--- src/rtl/rf_write_arbiter.sv ---
// Write-port scheduler for the 128-entry register file: two per-pipe FIFOs
// feeding one write port round-robin, with pending-write lookup for the issue stage.
module rf_write_arbiter #(
    parameter int WIDTH   = 128,
    parameter int REGBITS = 7,
    parameter int DEPTH   = 2
) (
    input  logic               clk,
    input  logic               reset,
    input  logic               ev_valid,
    input  logic [REGBITS-1:0] ev_wa,
    input  logic [WIDTH-1:0]   ev_wd,
    output logic               ev_ready,
    input  logic               od_valid,
    input  logic [REGBITS-1:0] od_wa,
    input  logic [WIDTH-1:0]   od_wd,
    output logic               od_ready,
    output logic               regwrite,
    output logic [REGBITS-1:0] wa,
    output logic [WIDTH-1:0]   wd,
    input  logic [REGBITS-1:0] chk_ra1,
    input  logic [REGBITS-1:0] chk_ra2,
    output logic               pend1,
    output logic               pend2
);

    localparam int PTRW = $clog2(DEPTH);
    localparam logic [PTRW:0] CNT_FULL = (PTRW+1)'(DEPTH);

    // Index 0 is the even pipe, index 1 the odd pipe.
    logic [REGBITS-1:0] r_wa [2][DEPTH];
    logic [WIDTH-1:0]   r_wd [2][DEPTH];
    logic [PTRW-1:0]    r_rp [2];
    logic [PTRW-1:0]    r_wp [2];
    logic [PTRW:0]      r_cnt [2];
    logic               r_last_odd;

    logic               w_in_valid [2];
    logic [REGBITS-1:0] w_in_wa [2];
    logic [WIDTH-1:0]   w_in_wd [2];
    logic [1:0]         w_ready;
    logic [1:0]         w_head_v;
    logic [1:0]         w_push;
    logic [1:0]         w_pop;
    logic               w_gnt_od;
    logic               w_regwrite;
    logic               w_hit1;
    logic               w_hit2;

    assign w_in_valid[0] = ev_valid;
    assign w_in_valid[1] = od_valid;
    assign w_in_wa[0]    = ev_wa;
    assign w_in_wa[1]    = od_wa;
    assign w_in_wd[0]    = ev_wd;
    assign w_in_wd[1]    = od_wd;

    function automatic logic entry_live(input logic [PTRW-1:0] idx,
                                        input logic [PTRW-1:0] rp,
                                        input logic [PTRW:0]   cnt);
        logic [PTRW-1:0] off;
        off = idx - rp;
        return {1'b0, off} < cnt;
    endfunction

    // Ready depends on registered count only; r0 writes handshake but never enqueue.
    always_comb begin
        w_ready  = '0;
        w_head_v = '0;
        w_push   = '0;
        for (int p = 0; p < 2; p++) begin
            w_ready[p]  = !reset && (r_cnt[p] < CNT_FULL);
            w_head_v[p] = (r_cnt[p] != '0);
            w_push[p]   = w_in_valid[p] && w_ready[p] && (w_in_wa[p] != '0);
        end
    end

    // On a tie the pipe not granted last time wins.
    assign w_gnt_od   = w_head_v[1] && (!w_head_v[0] || !r_last_odd);
    assign w_regwrite = !reset && (|w_head_v);
    assign w_pop[0]   = w_regwrite && !w_gnt_od;
    assign w_pop[1]   = w_regwrite && w_gnt_od;

    always_comb begin
        wa = r_wa[0][r_rp[0]];
        wd = r_wd[0][r_rp[0]];
        if (w_gnt_od) begin
            wa = r_wa[1][r_rp[1]];
            wd = r_wd[1][r_rp[1]];
        end
    end

    always_comb begin
        w_hit1 = 1'b0;
        w_hit2 = 1'b0;
        for (int p = 0; p < 2; p++) begin
            for (int i = 0; i < DEPTH; i++) begin
                if (entry_live(PTRW'(i), r_rp[p], r_cnt[p])) begin
                    if (r_wa[p][i] == chk_ra1) w_hit1 = 1'b1;
                    if (r_wa[p][i] == chk_ra2) w_hit2 = 1'b1;
                end
            end
        end
    end

    assign pend1    = w_hit1 && (chk_ra1 != '0);
    assign pend2    = w_hit2 && (chk_ra2 != '0);
    assign regwrite = w_regwrite;
    assign ev_ready = w_ready[0];
    assign od_ready = w_ready[1];

    always_ff @(posedge clk) begin
        if (reset) begin
            for (int p = 0; p < 2; p++) begin
                r_rp[p]  <= '0;
                r_wp[p]  <= '0;
                r_cnt[p] <= '0;
            end
            r_last_odd <= 1'b1;
        end else begin
            for (int p = 0; p < 2; p++) begin
                if (w_push[p]) r_wp[p] <= r_wp[p] + PTRW'(1);
                if (w_pop[p])  r_rp[p] <= r_rp[p] + PTRW'(1);
                if (w_push[p] && !w_pop[p])
                    r_cnt[p] <= r_cnt[p] + (PTRW+1)'(1);
                else if (!w_push[p] && w_pop[p])
                    r_cnt[p] <= r_cnt[p] - (PTRW+1)'(1);
            end
            if (w_regwrite) r_last_odd <= w_gnt_od;
        end
    end

    // Entry storage carries no reset; occupancy is tracked by the pointers/counts.
    always_ff @(posedge clk) begin
        for (int p = 0; p < 2; p++) begin
            if (w_push[p]) begin
                r_wa[p][r_wp[p]] <= w_in_wa[p];
                r_wd[p][r_wp[p]] <= w_in_wd[p];
            end
        end
    end

endmodule

--- config.mk ---
export PLATFORM = ihp-sg13g2
export DESIGN_NAME = rf_write_arbiter
export DESIGN_NICKNAME = d
export VERILOG_FILES = /design/src/rtl/rf_write_arbiter.sv
export SDC_FILE = /design/constraint.sdc
export NUM_CORES = 1
export LEC_CHECK = 0
export BUFFER_PORTS_ARGS = -buffer_cell sg13g2_buf_2
export CAP_MARGIN = 20
export CELL_PAD_IN_SITES_DETAIL_PLACEMENT = 1
export CELL_PAD_IN_SITES_GLOBAL_PLACEMENT = 2
export CORE_ASPECT_RATIO = 1.5
export CORE_MARGIN = 20
export CORE_UTILIZATION = 31
export DETAILED_ROUTE_END_ITERATION = 8
export PLACE_DENSITY_LB_ADDON = 0.1
export SYNTH_ARGS = -nofsm -noshare
export SYNTH_HDL_FRONTEND = slang
export SYNTH_SLANG_ARGS = --single-unit
--- constraint.sdc ---
create_clock -name clk -period 2.1 [get_ports clk]
set_clock_uncertainty 0.1 [all_clocks]
set_input_delay 0 -clock clk [delete_from_list [all_inputs] [get_ports clk]]
set_output_delay 0 -clock clk [all_outputs]
set_load 0.05 [all_outputs]
# After elaboration in Yosys (flattened, before gate mapping)
# Memories as Yosys holds them, arrays and structs flattened.
# Index checks and enable logic that the tools add are counted.
[totals]
ff_bits = 1
mem_bits_rw = 548
output_inout_bits = 140
elab_cells = 162
memories = 5
[mem_list]
columns = ["name", "depth", "word_bits", "read_ports", "rd_ports_with_merged_regs", "write_ports", "line_no", "source"]
rows = [
  ["r_wd", 2, 256, 2, 0, 2, "32", "logic [WIDTH-1:0] r_wd [2][DEPTH];"],
  ["r_wa", 2, 14, 2, 0, 2, "31", "logic [REGBITS-1:0] r_wa [2][DEPTH];"],
  ["r_cnt", 2, 2, 2, 0, 2, "35", "logic [PTRW:0] r_cnt [2];"],
  ["r_rp", 2, 1, 2, 0, 2, "33", "logic [PTRW-1:0] r_rp [2];"],
  ["r_wp", 2, 1, 2, 0, 2, "34", "logic [PTRW-1:0] r_wp [2];"],
]
[classes]
addsub = 12
order_cmp = 12
eq_ne = 8
muxes = 78
bitwise = 12
n_reduce_logical = 34
[ops]
columns = ["cell", "n"]
rows = [
  ["$mux W128", 9],
  ["$mux W256", 2],
  ["$demux W128 S1", 2],
  ["$mux W7", 9],
  ["$eq A7 B7 Y1", 8],
  ["$mux W1", 48],
  ["$mux W14", 2],
  ["$reduce_bool A7 Y1", 4],
  ["$logic_and A1 B1 Y1", 18],
  ["$demux W7 S1", 2],
  ["$ge A2 B2 Y1 const B", 4],
  ["$logic_not A1 Y1", 8],
  ["$lt A1 B2 Y1", 4],
  ["$mux W2", 4],
  ["$not A1 Y2", 4],
  ["$or A1 B1 Y1", 8],
  ["$add A1 B1 Y1 const B", 4],
  ["$add A2 B1 Y2 const B", 2],
  ["$lt A2 B1 Y1 const B", 2],
  ["$lt A2 B2 Y1 const B", 2],
  ["$reduce_bool A2 Y1", 2],
  ["$sub A1 B1 Y1 const A", 4],
  ["$sub A2 B1 Y2 const B", 2],
  ["$reduce_or A2 Y1", 1],
  ["$logic_or A1 B1 Y1", 1],
]

# Longest topological paths before layout
# Gate-level depths: netlist of the first run.
[depth]
ltp_word = 13
mapped_depth = 9

# Worst setup path after synthesis of the first run
# No wires, ideal clock.
[synth_path]
kind = "reg-to-reg"
start = "memory r_cnt[0][1] (netlist name)"
end = "memory r_wd[0][136] (netlist name)"
setup_time_ns = 0.122
arrival_time_ns = 1.174
setup_slack_ns = 0.704
stages_incl_launch_ff = 10
n_path_buf = 5
synth_period_minus_slack_ns = 1.396
cell_sequence = "dfrbpq_1 -> buf_16 -> nor2_2 -> nand3_1 -> buf_4 -> nor2_2 -> buf_8 -> buf_16 -> buf_16 -> mux2_1"
[synth_rtl]
columns = ["item", "line_no"]
rows = [
  ["from (decl)", "35"],
  ["to (decl)", "32"],
]

==> results of run 1 <==
## flip-flops by register name, summed over array words and instances, names as in the netlist
register	cells
r_wa	28
r_rp	2
r_cnt	4
r_wd	512
r_wp	2
r_last_odd	1
## stage by stage
step	cells	setup slack, ns	total power [uW]	util (%)	instance area (sq um)
detailed placement	3105	0.313	27800	35.4	55400
global route	3566	0.00177	39700	42.0	65800
finish	3566	0.224	38100	42.0	65800
floorplan	2645	0.704	25200	-	53000
CTS	3508	0.00560	38400	41.4	64800
global placement	3105	0.310	27600	35.4	55400
## cell usage after synthesis (6+ instances only)
master,instances
a21oi_1,277
a22oi_1,6
and2_1,135
buf_1,56
buf_16,30
buf_2,40
buf_4,19
buf_8,47
dfrbpq_1,549
mux2_1,677
nand4_1,10
nor2_1,143
nor4_1,10
xnor2_1,42
xor2_1,16
## power by group through the flow
stage          logic, uW  registers, uW  clock network [uW]
6_report            8810          19100               10100
5_1_grt             9610          19400               10700
4_1_cts             8920          19200               10300
3_5_place_dp        8480          19300                   0
3_3_place_gp        8430          19200                   0
2_1_floorplan       6460          18700                   0
## cell type report
type                       count  area [sq um]
clock buffer                  98          4420
fill                       10100         91000
inverter                       4          23.6
multi-input combinational   1351         18600
sequential                   549         26900
tie                          549          3980
timing repair buffer        1015         11900
## worst min path at each step
stage / startpoint / endpoint / cells after the start
2_1_floorplan: reset / r_rp[0][1] / 2
3_3_place_gp: ev_wd[101] / r_wd[0][229] / 2
3_5_place_dp: ev_wd[96] / r_wd[0][224] / 2
4_1_cts: od_wd[52] / r_wd[0][308] / 3
5_1_grt: od_wd[64] / r_wd[0][448] / 3
6_report: ev_wd[71] / r_wd[0][199] / 3
## routing by layer
metal | routed length [um] | GRT usage [%] | up-vias
Metal5 | 0 | 0 | -
Metal4 | 205 | 0 | 0
Metal3 | 56800 | 13.8 | 51
Metal2 | 63900 | 19.0 | 8422
Metal1 | - | - | 10100
## what timing repair did
item,CTS,global route
setup endpoints to repair,15,19
gates resized for setup,1,4
pin swaps,1,0
setup buffers,1,0
hold endpoints to repair,549,96
hold buffers,304,58
## worst reg2reg max path, delay by kind of cell, from the launching register on
| family | cells | stage delay (ns) |
|---|---|---|
| muxes | 1 | 0.18 |
| buffers and inverters | 2 | 0.50 |
| DFF | 1 | 0.23 |
| and+or+nand+nor | 2 | 0.61 |
## logic make-up (layout without fill, tap and decap cells)
group,after synthesis,count (layout),share of synthesized area (%)
AO/OA/AOI/OAI,292,292,5.46
XOR/XNOR,58,58,1.72
AND/OR/NAND/NOR,324,324,5.63
buffers and inverters,196,1117,7.22
flip-flops,549,549,54.9
other,1,549,0.0148
multiplexers,677,677,25.1
==> flow_summary_export.csv, run 1 <==
group,metric,value,unit
final_layout,nets,3844,
power_and_ir_drop,seqPwrFrac,50.2,%
detailed_routing,drt-pass1-iter-count,4,
setup_path,cpLargestDelayFamily,"buffers and inverters",
synthesis,ys_seq_area_share,54.9,%
floorplan,rows,128,
setup_path,r2r_cells,5,
power_and_ir_drop,power_density,579,nW/um^2
timing,finalCritPeriodShare,89.3,%
cts,htree_levels,4,
setup_path,end_kind,"output port",
final_layout,area_delta_synth_final,34.2,%
timing,layout_min_cycle_time,1.88,ns
timing,fmaxAchievable,533,MHz
power_and_ir_drop,swShare,24.4,%
placed_design,dp_hpwl,95.3,mm
setup_path,rr_startpoint,"r_cnt[1][1]",
cts,root_buffer,"buf_16",
setup_path,path_buf_inv,5,
synthesis,yosys_warnings,1,
detailed_routing,wirelength,121,mm
cts,numCtsBuffers,86,
power_and_ir_drop,comb_power_share,23.1,%
grt,grt_antenna_before_repair,0,
floorplan,io_pins,428,
synthesis,synth_top_area_share,54.9,%
min_path,hp-class,"in -> reg",
final_layout,layout_commonest_cell,"mux2_1",
setup_path,arrival,1.78,ns
synthesis,syn_area,49000,sq um
setup_path,r2r_slack,0.36,ns
grt,grt_start_max_net_pins,17,
setup_path,endpoint,"wd[83]",
power_and_ir_drop,switching_power,9290,uW
synthesis,synth_area_per_cell,23.4,sq um
setup_path,crit_top_cell,"buf_2",
setup_path,critPathMaxFanout,8,
cts,path_clk_slew,0.02,ns
timing,hold_viol,0,
grt,grt_pass1_wl,176,mm
setup_path,slowest_stage,"dfrbpq_1",
detailed_routing,drt_iter0_markers,511,
timing,rsz0062_at_grt,"false",
cts,cts_sinks,549,
power_and_ir_drop,internal_power,28800,uW
grt,grt_pass1_vias,21900,
flow_run,drv_cap,0,
timing,finalSetupViolCount,0,
power_and_ir_drop,ir_drop,6.82,mV
timing,slew_headroom,77.2,%
power_and_ir_drop,p_leak,5.95,uW
timing,fin_setup_tns,0,ns
floorplan,dieArea,192000,sq um
grt,grt.total_usage,8.08,%
synthesis,yosys-top-cells-area,"dfrbpq_1 55%, mux2_1 25%, a21oi_1 5.1%",
final_layout,drive_gt1_share,17.2,%
grt,overflow,0,
synthesis,yosysTopAreaCell,"dfrbpq_1",
final_layout,mostFrequentLayoutCells,"677 x mux2_1, 549 x tiehi, 548 x dfrbpq_1",
placed_design,port_buffers,427,
setup_path,startpoint_type,"flip-flop",
timing,slew_viol_final,0,
setup_path,cp_cell_sequence,"nor2_2 > nand2b_2 > buf_8 > buf_2 > buf_2 > buf_1 > nor2_1 > a21oi_1 > buf_2",
setup_path,path_class,"reg -> out",
detailed_routing,wl_per_cell,33.9,um
run_status,status,"complete, but fails checks",
synthesis,netlist_instances,2097,
detailed_routing,dr_total_vias,18600,
power_and_ir_drop,clkPwrFrac,26.6,%
cts,cts_buffer_depth,3,
cts,clk_latency,0.33,ns
floorplan,tapCellCount,0,
floorplan,die_x,365,um
setup_path,timing.rr.end,"r_wa[0][15]",
floorplan,start_util,31.3,%
detailed_routing,drc,0,
setup_path,max_stage_delay,0.23,ns
setup_path,worstPathRequired,2.00,ns
cts,cts_tree,"done",
synthesis,synth_cell_types,30,
synthesis,synthFlopType,"dfrbpq_1",
placed_design,gp_congestion,0.553,
run_status,violations,"fanout limit",
detailed_routing,ant_nets,0,
timing,whs,0.117,ns
synthesis,ys_seq_elements,549,
final_layout,antennaDiodeCount,0,
floorplan,core_area,157000,sq um
timing,drv_fanout,1,
setup_path,crit_start,"r_cnt[1][0]",
floorplan,die_y,527,um
setup_path,cp.depth,9,
detailed_routing,vias_per_cell,5.22,
timing,worstMarginPinSlew,0.572,ns
Power figures use the tool's default switching activity.
==> inputs of run 2 (changes only) <==
==> constraint.sdc (replaced) <==
create_clock -name clk -period 2.1 [get_ports clk]
set_clock_uncertainty 0.1 [all_clocks]
set_input_delay 0.315 -clock clk [delete_from_list [all_inputs] [get_ports clk]]
set_output_delay 0.315 -clock clk [all_outputs]
set_load 0.05 [all_outputs]
==> flow_summary_export.csv, run 2 (synthesis gave the netlist of run 1 again) <==
group,metric,value,unit
run_status,status,"complete, but fails checks",
run_status,violations,"fanout limit",
timing,drv_fanout,1,
setup_path,end_kind,"output port",
final_layout,largest_reg_flops,512,
cts,clk_latency,0.34,ns
grt,grt_antenna_before_repair,1,
min_path,hp-class,"in -> reg",
timing,worstMarginPinSlew,0.331,ns
floorplan,core_area,157000,sq um
timing,fmaxAchievable,512,MHz
floorplan,start_util,31.3,%
placed_design,port_buffers,427,
timing,slew_headroom,86.8,%
floorplan,io_pins,428,
power_and_ir_drop,ir_drop,14.9,mV
cts,cts_sinks,549,
setup_path,worstPathRequired,1.68,ns
detailed_routing,dr_total_vias,18300,
power_and_ir_drop,p_leak,6.04,uW
grt,grt.total_usage,7.95,%
power_and_ir_drop,power_density,600,nW/um^2
detailed_routing,vias_per_cell,5.36,
floorplan,die_x,365,um
final_layout,drive_gt1_share,20.5,%
timing,finalSetupViolCount,0,
setup_path,critPathMaxFanout,8,
detailed_routing,drc,0,
cts,cts_tree,"done",
cts,numCtsBuffers,86,
final_layout,layout_commonest_cell,"mux2_1",
detailed_routing,ant_nets,0,
grt,grt_pass1_wl,172,mm
detailed_routing,wl_per_cell,34.7,um
timing,slew_viol_final,0,
final_layout,nets,3699,
detailed_routing,wirelength,119,mm
final_layout,fillerInstances,10300,
floorplan,rows,128,
timing,finalCritPeriodShare,93.0,%
detailed_routing,drt_iter0_markers,527,
final_layout,antennaDiodeCount,0,
grt,grt_start_max_net_pins,17,
floorplan,die_y,527,um
final_layout,mostFrequentLayoutCells,"677 x mux2_1, 549 x tiehi, 536 x dfrbpq_1",
cts,cts_buffer_depth,3,
placed_design,gp_congestion,0.560,
setup_path,arrival,1.54,ns
floorplan,dieArea,192000,sq um
cts,path_clk_slew,0.03,ns
timing,layout_min_cycle_time,1.95,ns
placed_design,dp_hpwl,95.1,mm
setup_path,path_class,"reg -> out",
grt,overflow,0,
cts,htree_levels,4,
power_and_ir_drop,total_power,38300,uW
cts,root_buffer,"buf_16",
floorplan,tapCellCount,0,
placed_design,placed_cells,3124,
final_layout,area_delta_synth_final,30.4,%
setup_path,startpoint_type,"flip-flop",
timing,hold_viol,0,
detailed_routing,drt-pass1-iter-count,4,
final_layout,layout.cells.non_filler,3421,
grt,grt_pass1_vias,21300,
flow_run,drv_cap,0,
-- run 2: what timing repair did --
action                     CTS  global route
gates cloned                 0             0
hold endpoints to repair   269            53
setup endpoints to repair  123           126
pin swaps                    2             6
setup buffers                2             9
gates resized for setup     52           110
hold buffers               151            37
-- run 2: worst paths after layout --
check,startpoint,endpoint,slack (ns),depth (start not counted)
max,r_cnt[0][1],wd[18],0.15,7
min,ev_wd[116],r_wd[0][244],0.07,2
max reg2reg,r_cnt[0][1],r_wd[0][156],0.35,7
min reg2reg,r_wd[0][461],r_wd[0][461],0.21,1
-- run 2: through the flow --
step / TNS (ns) / cell area (sq um) / util [%] / hold WS, ns / setup WS [ns]
finish: 0 / 63900 / 40.8 / 0.0735 / 0.148
global route: -0.0976 / 63900 / 40.8 / 0.000120 / -0.0211
global placement: 0 / 55600 / 35.4 / 0.207 / 0.190
CTS: -0.00647 / 62700 / 40.0 / 0.0000338 / -0.00647
floorplan: 0 / 53000 / - / 0.195 / 0.447
detailed placement: 0 / 55600 / 35.4 / 0.208 / 0.192
-- run 2: layout make-up --
cell class                 count  area, sq um  share of cell area (%)
clock buffer                  98         4420                    6.92
tie                          549         3980                    6.24
multi-input combinational   1351        18700                    29.3
timing repair buffer         870         9840                    15.4
sequential                   549        26900                    42.1
inverter                       4         27.2                  0.0426
-- run 2: power by group --
group	internal (uW)	switching, uW	total (uW)
Clock	6740	3410	10100
Combinational	4250	4810	9070
Sequential	18000	1100	19100
-- run 2: routing by layer --
| metal | vias to the layer above | wire length [um] | GRT usage (%) |
|---|---|---|---|
| Metal3 | 63 | 56200 | 13.7 |
| Metal2 | 8411 | 61900 | 18.5 |
| Metal1 | 9852 | - | - |
| Metal5 | - | 14 | 0 |
| Metal4 | 2 | 616 | 0.0587 |
-- run 2: critical path: stages, from the launching register on --
cell	delay [ns]
dfrbpq_2	0.20
o21ai_1	0.14
nand2b_2	0.13
buf_8	0.14
buf_2	0.14
buf_2	0.15
a21oi_1	0.11
buf_2	0.17
==> inputs of run 3 (changes only) <==
--- a/config.mk
+++ b/config.mk
@@ -14,6 +14,8 @@
 export CORE_UTILIZATION = 31
 export DETAILED_ROUTE_END_ITERATION = 8
 export PLACE_DENSITY_LB_ADDON = 0.1
+export RECOVER_POWER = 25
+export SKIP_LAST_GASP = 1
 export SYNTH_ARGS = -nofsm -noshare
 export SYNTH_HDL_FRONTEND = slang
 export SYNTH_SLANG_ARGS = --single-unit
==> flow_summary_export.csv, run 3 (synthesis gave the netlist of run 1 again) <==
group,metric,value,unit
setup_path,worstPathRequired,1.68,ns
floorplan,rows,128,
floorplan,die_x,365,um
detailed_routing,dr_total_vias,18300,
setup_path,cpLargestDelayFamily,"buffers and inverters",
placed_design,gp_congestion,0.560,
timing,hold_viol,0,
cts,root_buffer,"buf_16",
power_and_ir_drop,power_density,600,nW/um^2
setup_path,slowest_stage,"dfrbpq_2",
detailed_routing,metal2_length,62.1,mm
placed_design,place_area,55600,sq um
detailed_routing,drt-pass1-iter-count,4,
final_layout,mostFrequentLayoutCells,"677 x mux2_1, 549 x tiehi, 536 x dfrbpq_1",
timing,drv_fanout,1,
floorplan,dieArea,192000,sq um
timing,layout_min_cycle_time,1.97,ns
detailed_routing,wl_metal3,56.2,mm
setup_path,rr_startpoint,"r_cnt[0][1]",
final_layout,antennaDiodeCount,0,
floorplan,die_y,527,um
detailed_routing,vias_per_cell,5.35,
final_layout,nets,3698,
power_and_ir_drop,ir_drop,11.4,mV
detailed_routing,ant_nets,0,
floorplan,start_util,31.3,%
run_status,violations,"fanout limit",
cts,cts_sinks,549,
grt,grt_pass1_wl,172,mm
detailed_routing,drc,0,
setup_path,critPathMaxFanout,8,
cts,numCtsBuffers,86,
setup_path,end_kind,"output port",
floorplan,io_pins,428,
setup_path,crit_start,"r_cnt[0][1]",
detailed_routing,drt_iter0_markers,531,
min_path,min-delay-start,"ev_wd[116]",
cts,cts_tree,"done",
setup_path,max_stage_delay,0.20,ns
detailed_routing,wirelength,119,mm
placed_design,port_buffers,427,
final_layout,drive_gt1_share,20.7,%
setup_path,path_buf_inv,4,
timing,worstMarginPinSlew,0.331,ns
final_layout,area_delta_synth_final,30.5,%
grt,grt_pass1_vias,21300,
timing,fmaxAchievable,508,MHz
grt,grt_antenna_before_repair,1,
final_layout,layout_commonest_cell,"mux2_1",
setup_path,arrival,1.55,ns
cts,htree_levels,4,
final_layout,fillerInstances,10300,
grt,grt_start_max_net_pins,17,
final_layout,post-route-util,40.8,%
timing,finalSetupViolCount,0,
flow_run,drv_cap,0,
timing,slew_viol_final,0,
setup_path,path_class,"reg -> out",
cts,cts_buffer_depth,3,
grt,overflow,0,
min_path,hp-class,"in -> reg",
floorplan,tapCellCount,0,
cts,clk_latency,0.34,ns
timing,finalCritPeriodShare,93.7,%
detailed_routing,wl_metal4,465,um
final_layout,largest_reg_flops,512,
setup_path,crit_top_cell,"buf_2",
timing,slew_headroom,86.8,%
setup_path,cp_cell_sequence,"o21ai_1 > nand2b_2 > buf_8 > buf_2 > buf_2 > a21oi_1 > buf_2",
grt,grt.total_usage,7.95,%
timing,rsz0062_at_grt,"true",
power_and_ir_drop,p_leak,6.03,uW
cts,path_clk_slew,0.03,ns
final_layout,final_area,64000,sq um
detailed_routing,wl_per_cell,34.7,um
floorplan,core_area,157000,sq um
run_status,status,"complete, but fails checks",
setup_path,startpoint_type,"flip-flop",
placed_design,dp_hpwl,95.1,mm
==> run 3: cell count changes in the layout (fill, tap and decap cells not counted), moves of 3 or more <==
cell     change
nor2_1       -3
a21oi_2      +5
buf_4        +9
nor2_2       +3
a21oi_1      -5
buf_2        -9
==> run 3: per-layer routing <==
metal / global-route usage, % / vias up / part of all wire (%)
Metal1: - / 9852 / -
Metal2: 18.5 / 8367 / 52
Metal3: 13.7 / 63 / 47
Metal4: 0.0587 / 2 / 0.39
Metal5: 0 / - / 0.012
==> run 3: area by class of cell <==
cell class	count	area, sq um	share of cell area, %
inverters	4	27.2	0.0426
clock buffers	98	4420	6.92
repair buffers	869	9860	15.4
tie cells	549	3980	6.23
multi-input cells	1351	18700	29.3
flip-flops and latches	549	26900	42.1
==> run 3: where the power goes <==
| group | switching (uW) | total, uW | internal (uW) |
|---|---|---|---|
| Combinational | 4820 | 9100 | 4280 |
| Sequential | 1100 | 19100 | 18000 |
| Clock | 3400 | 10100 | 6740 |
==> run 3: path summary, 6_finish.rpt <==
path	to	slack (ns)	depth (start not counted)
max	wd[17]	0.13	7
min	r_wd[0][244]	0.07	2
max reg2reg	r_wd[0][156]	0.35	7
min reg2reg	r_wd[0][461]	0.21	1
==> run 3: what timing repair did <==
action / CTS / global route
setup endpoints to repair: 123 / 126
resized for setup: 50 / 127
cloned: 0 / 0
pin swaps: 2 / 6
hold buffers: 151 / 37
hold endpoints to repair: 269 / 53
setup buffers: 2 / 8
==> run 3: stage by stage <==
step           setup TNS, ns  cells  power (uW)  hold slack, ns  worst slack (ns)
6_report                   0   3420       38400          0.0737             0.132
5_1_grt               -0.117   3420       40000        0.000120           -0.0211
4_1_cts              -0.0155   3375       38400       0.0000338          -0.00894
3_5_place_dp               0   3124       27800           0.208             0.192
3_3_place_gp               0   3124       27600           0.207             0.190
2_1_floorplan              0   2645       25200           0.195             0.447
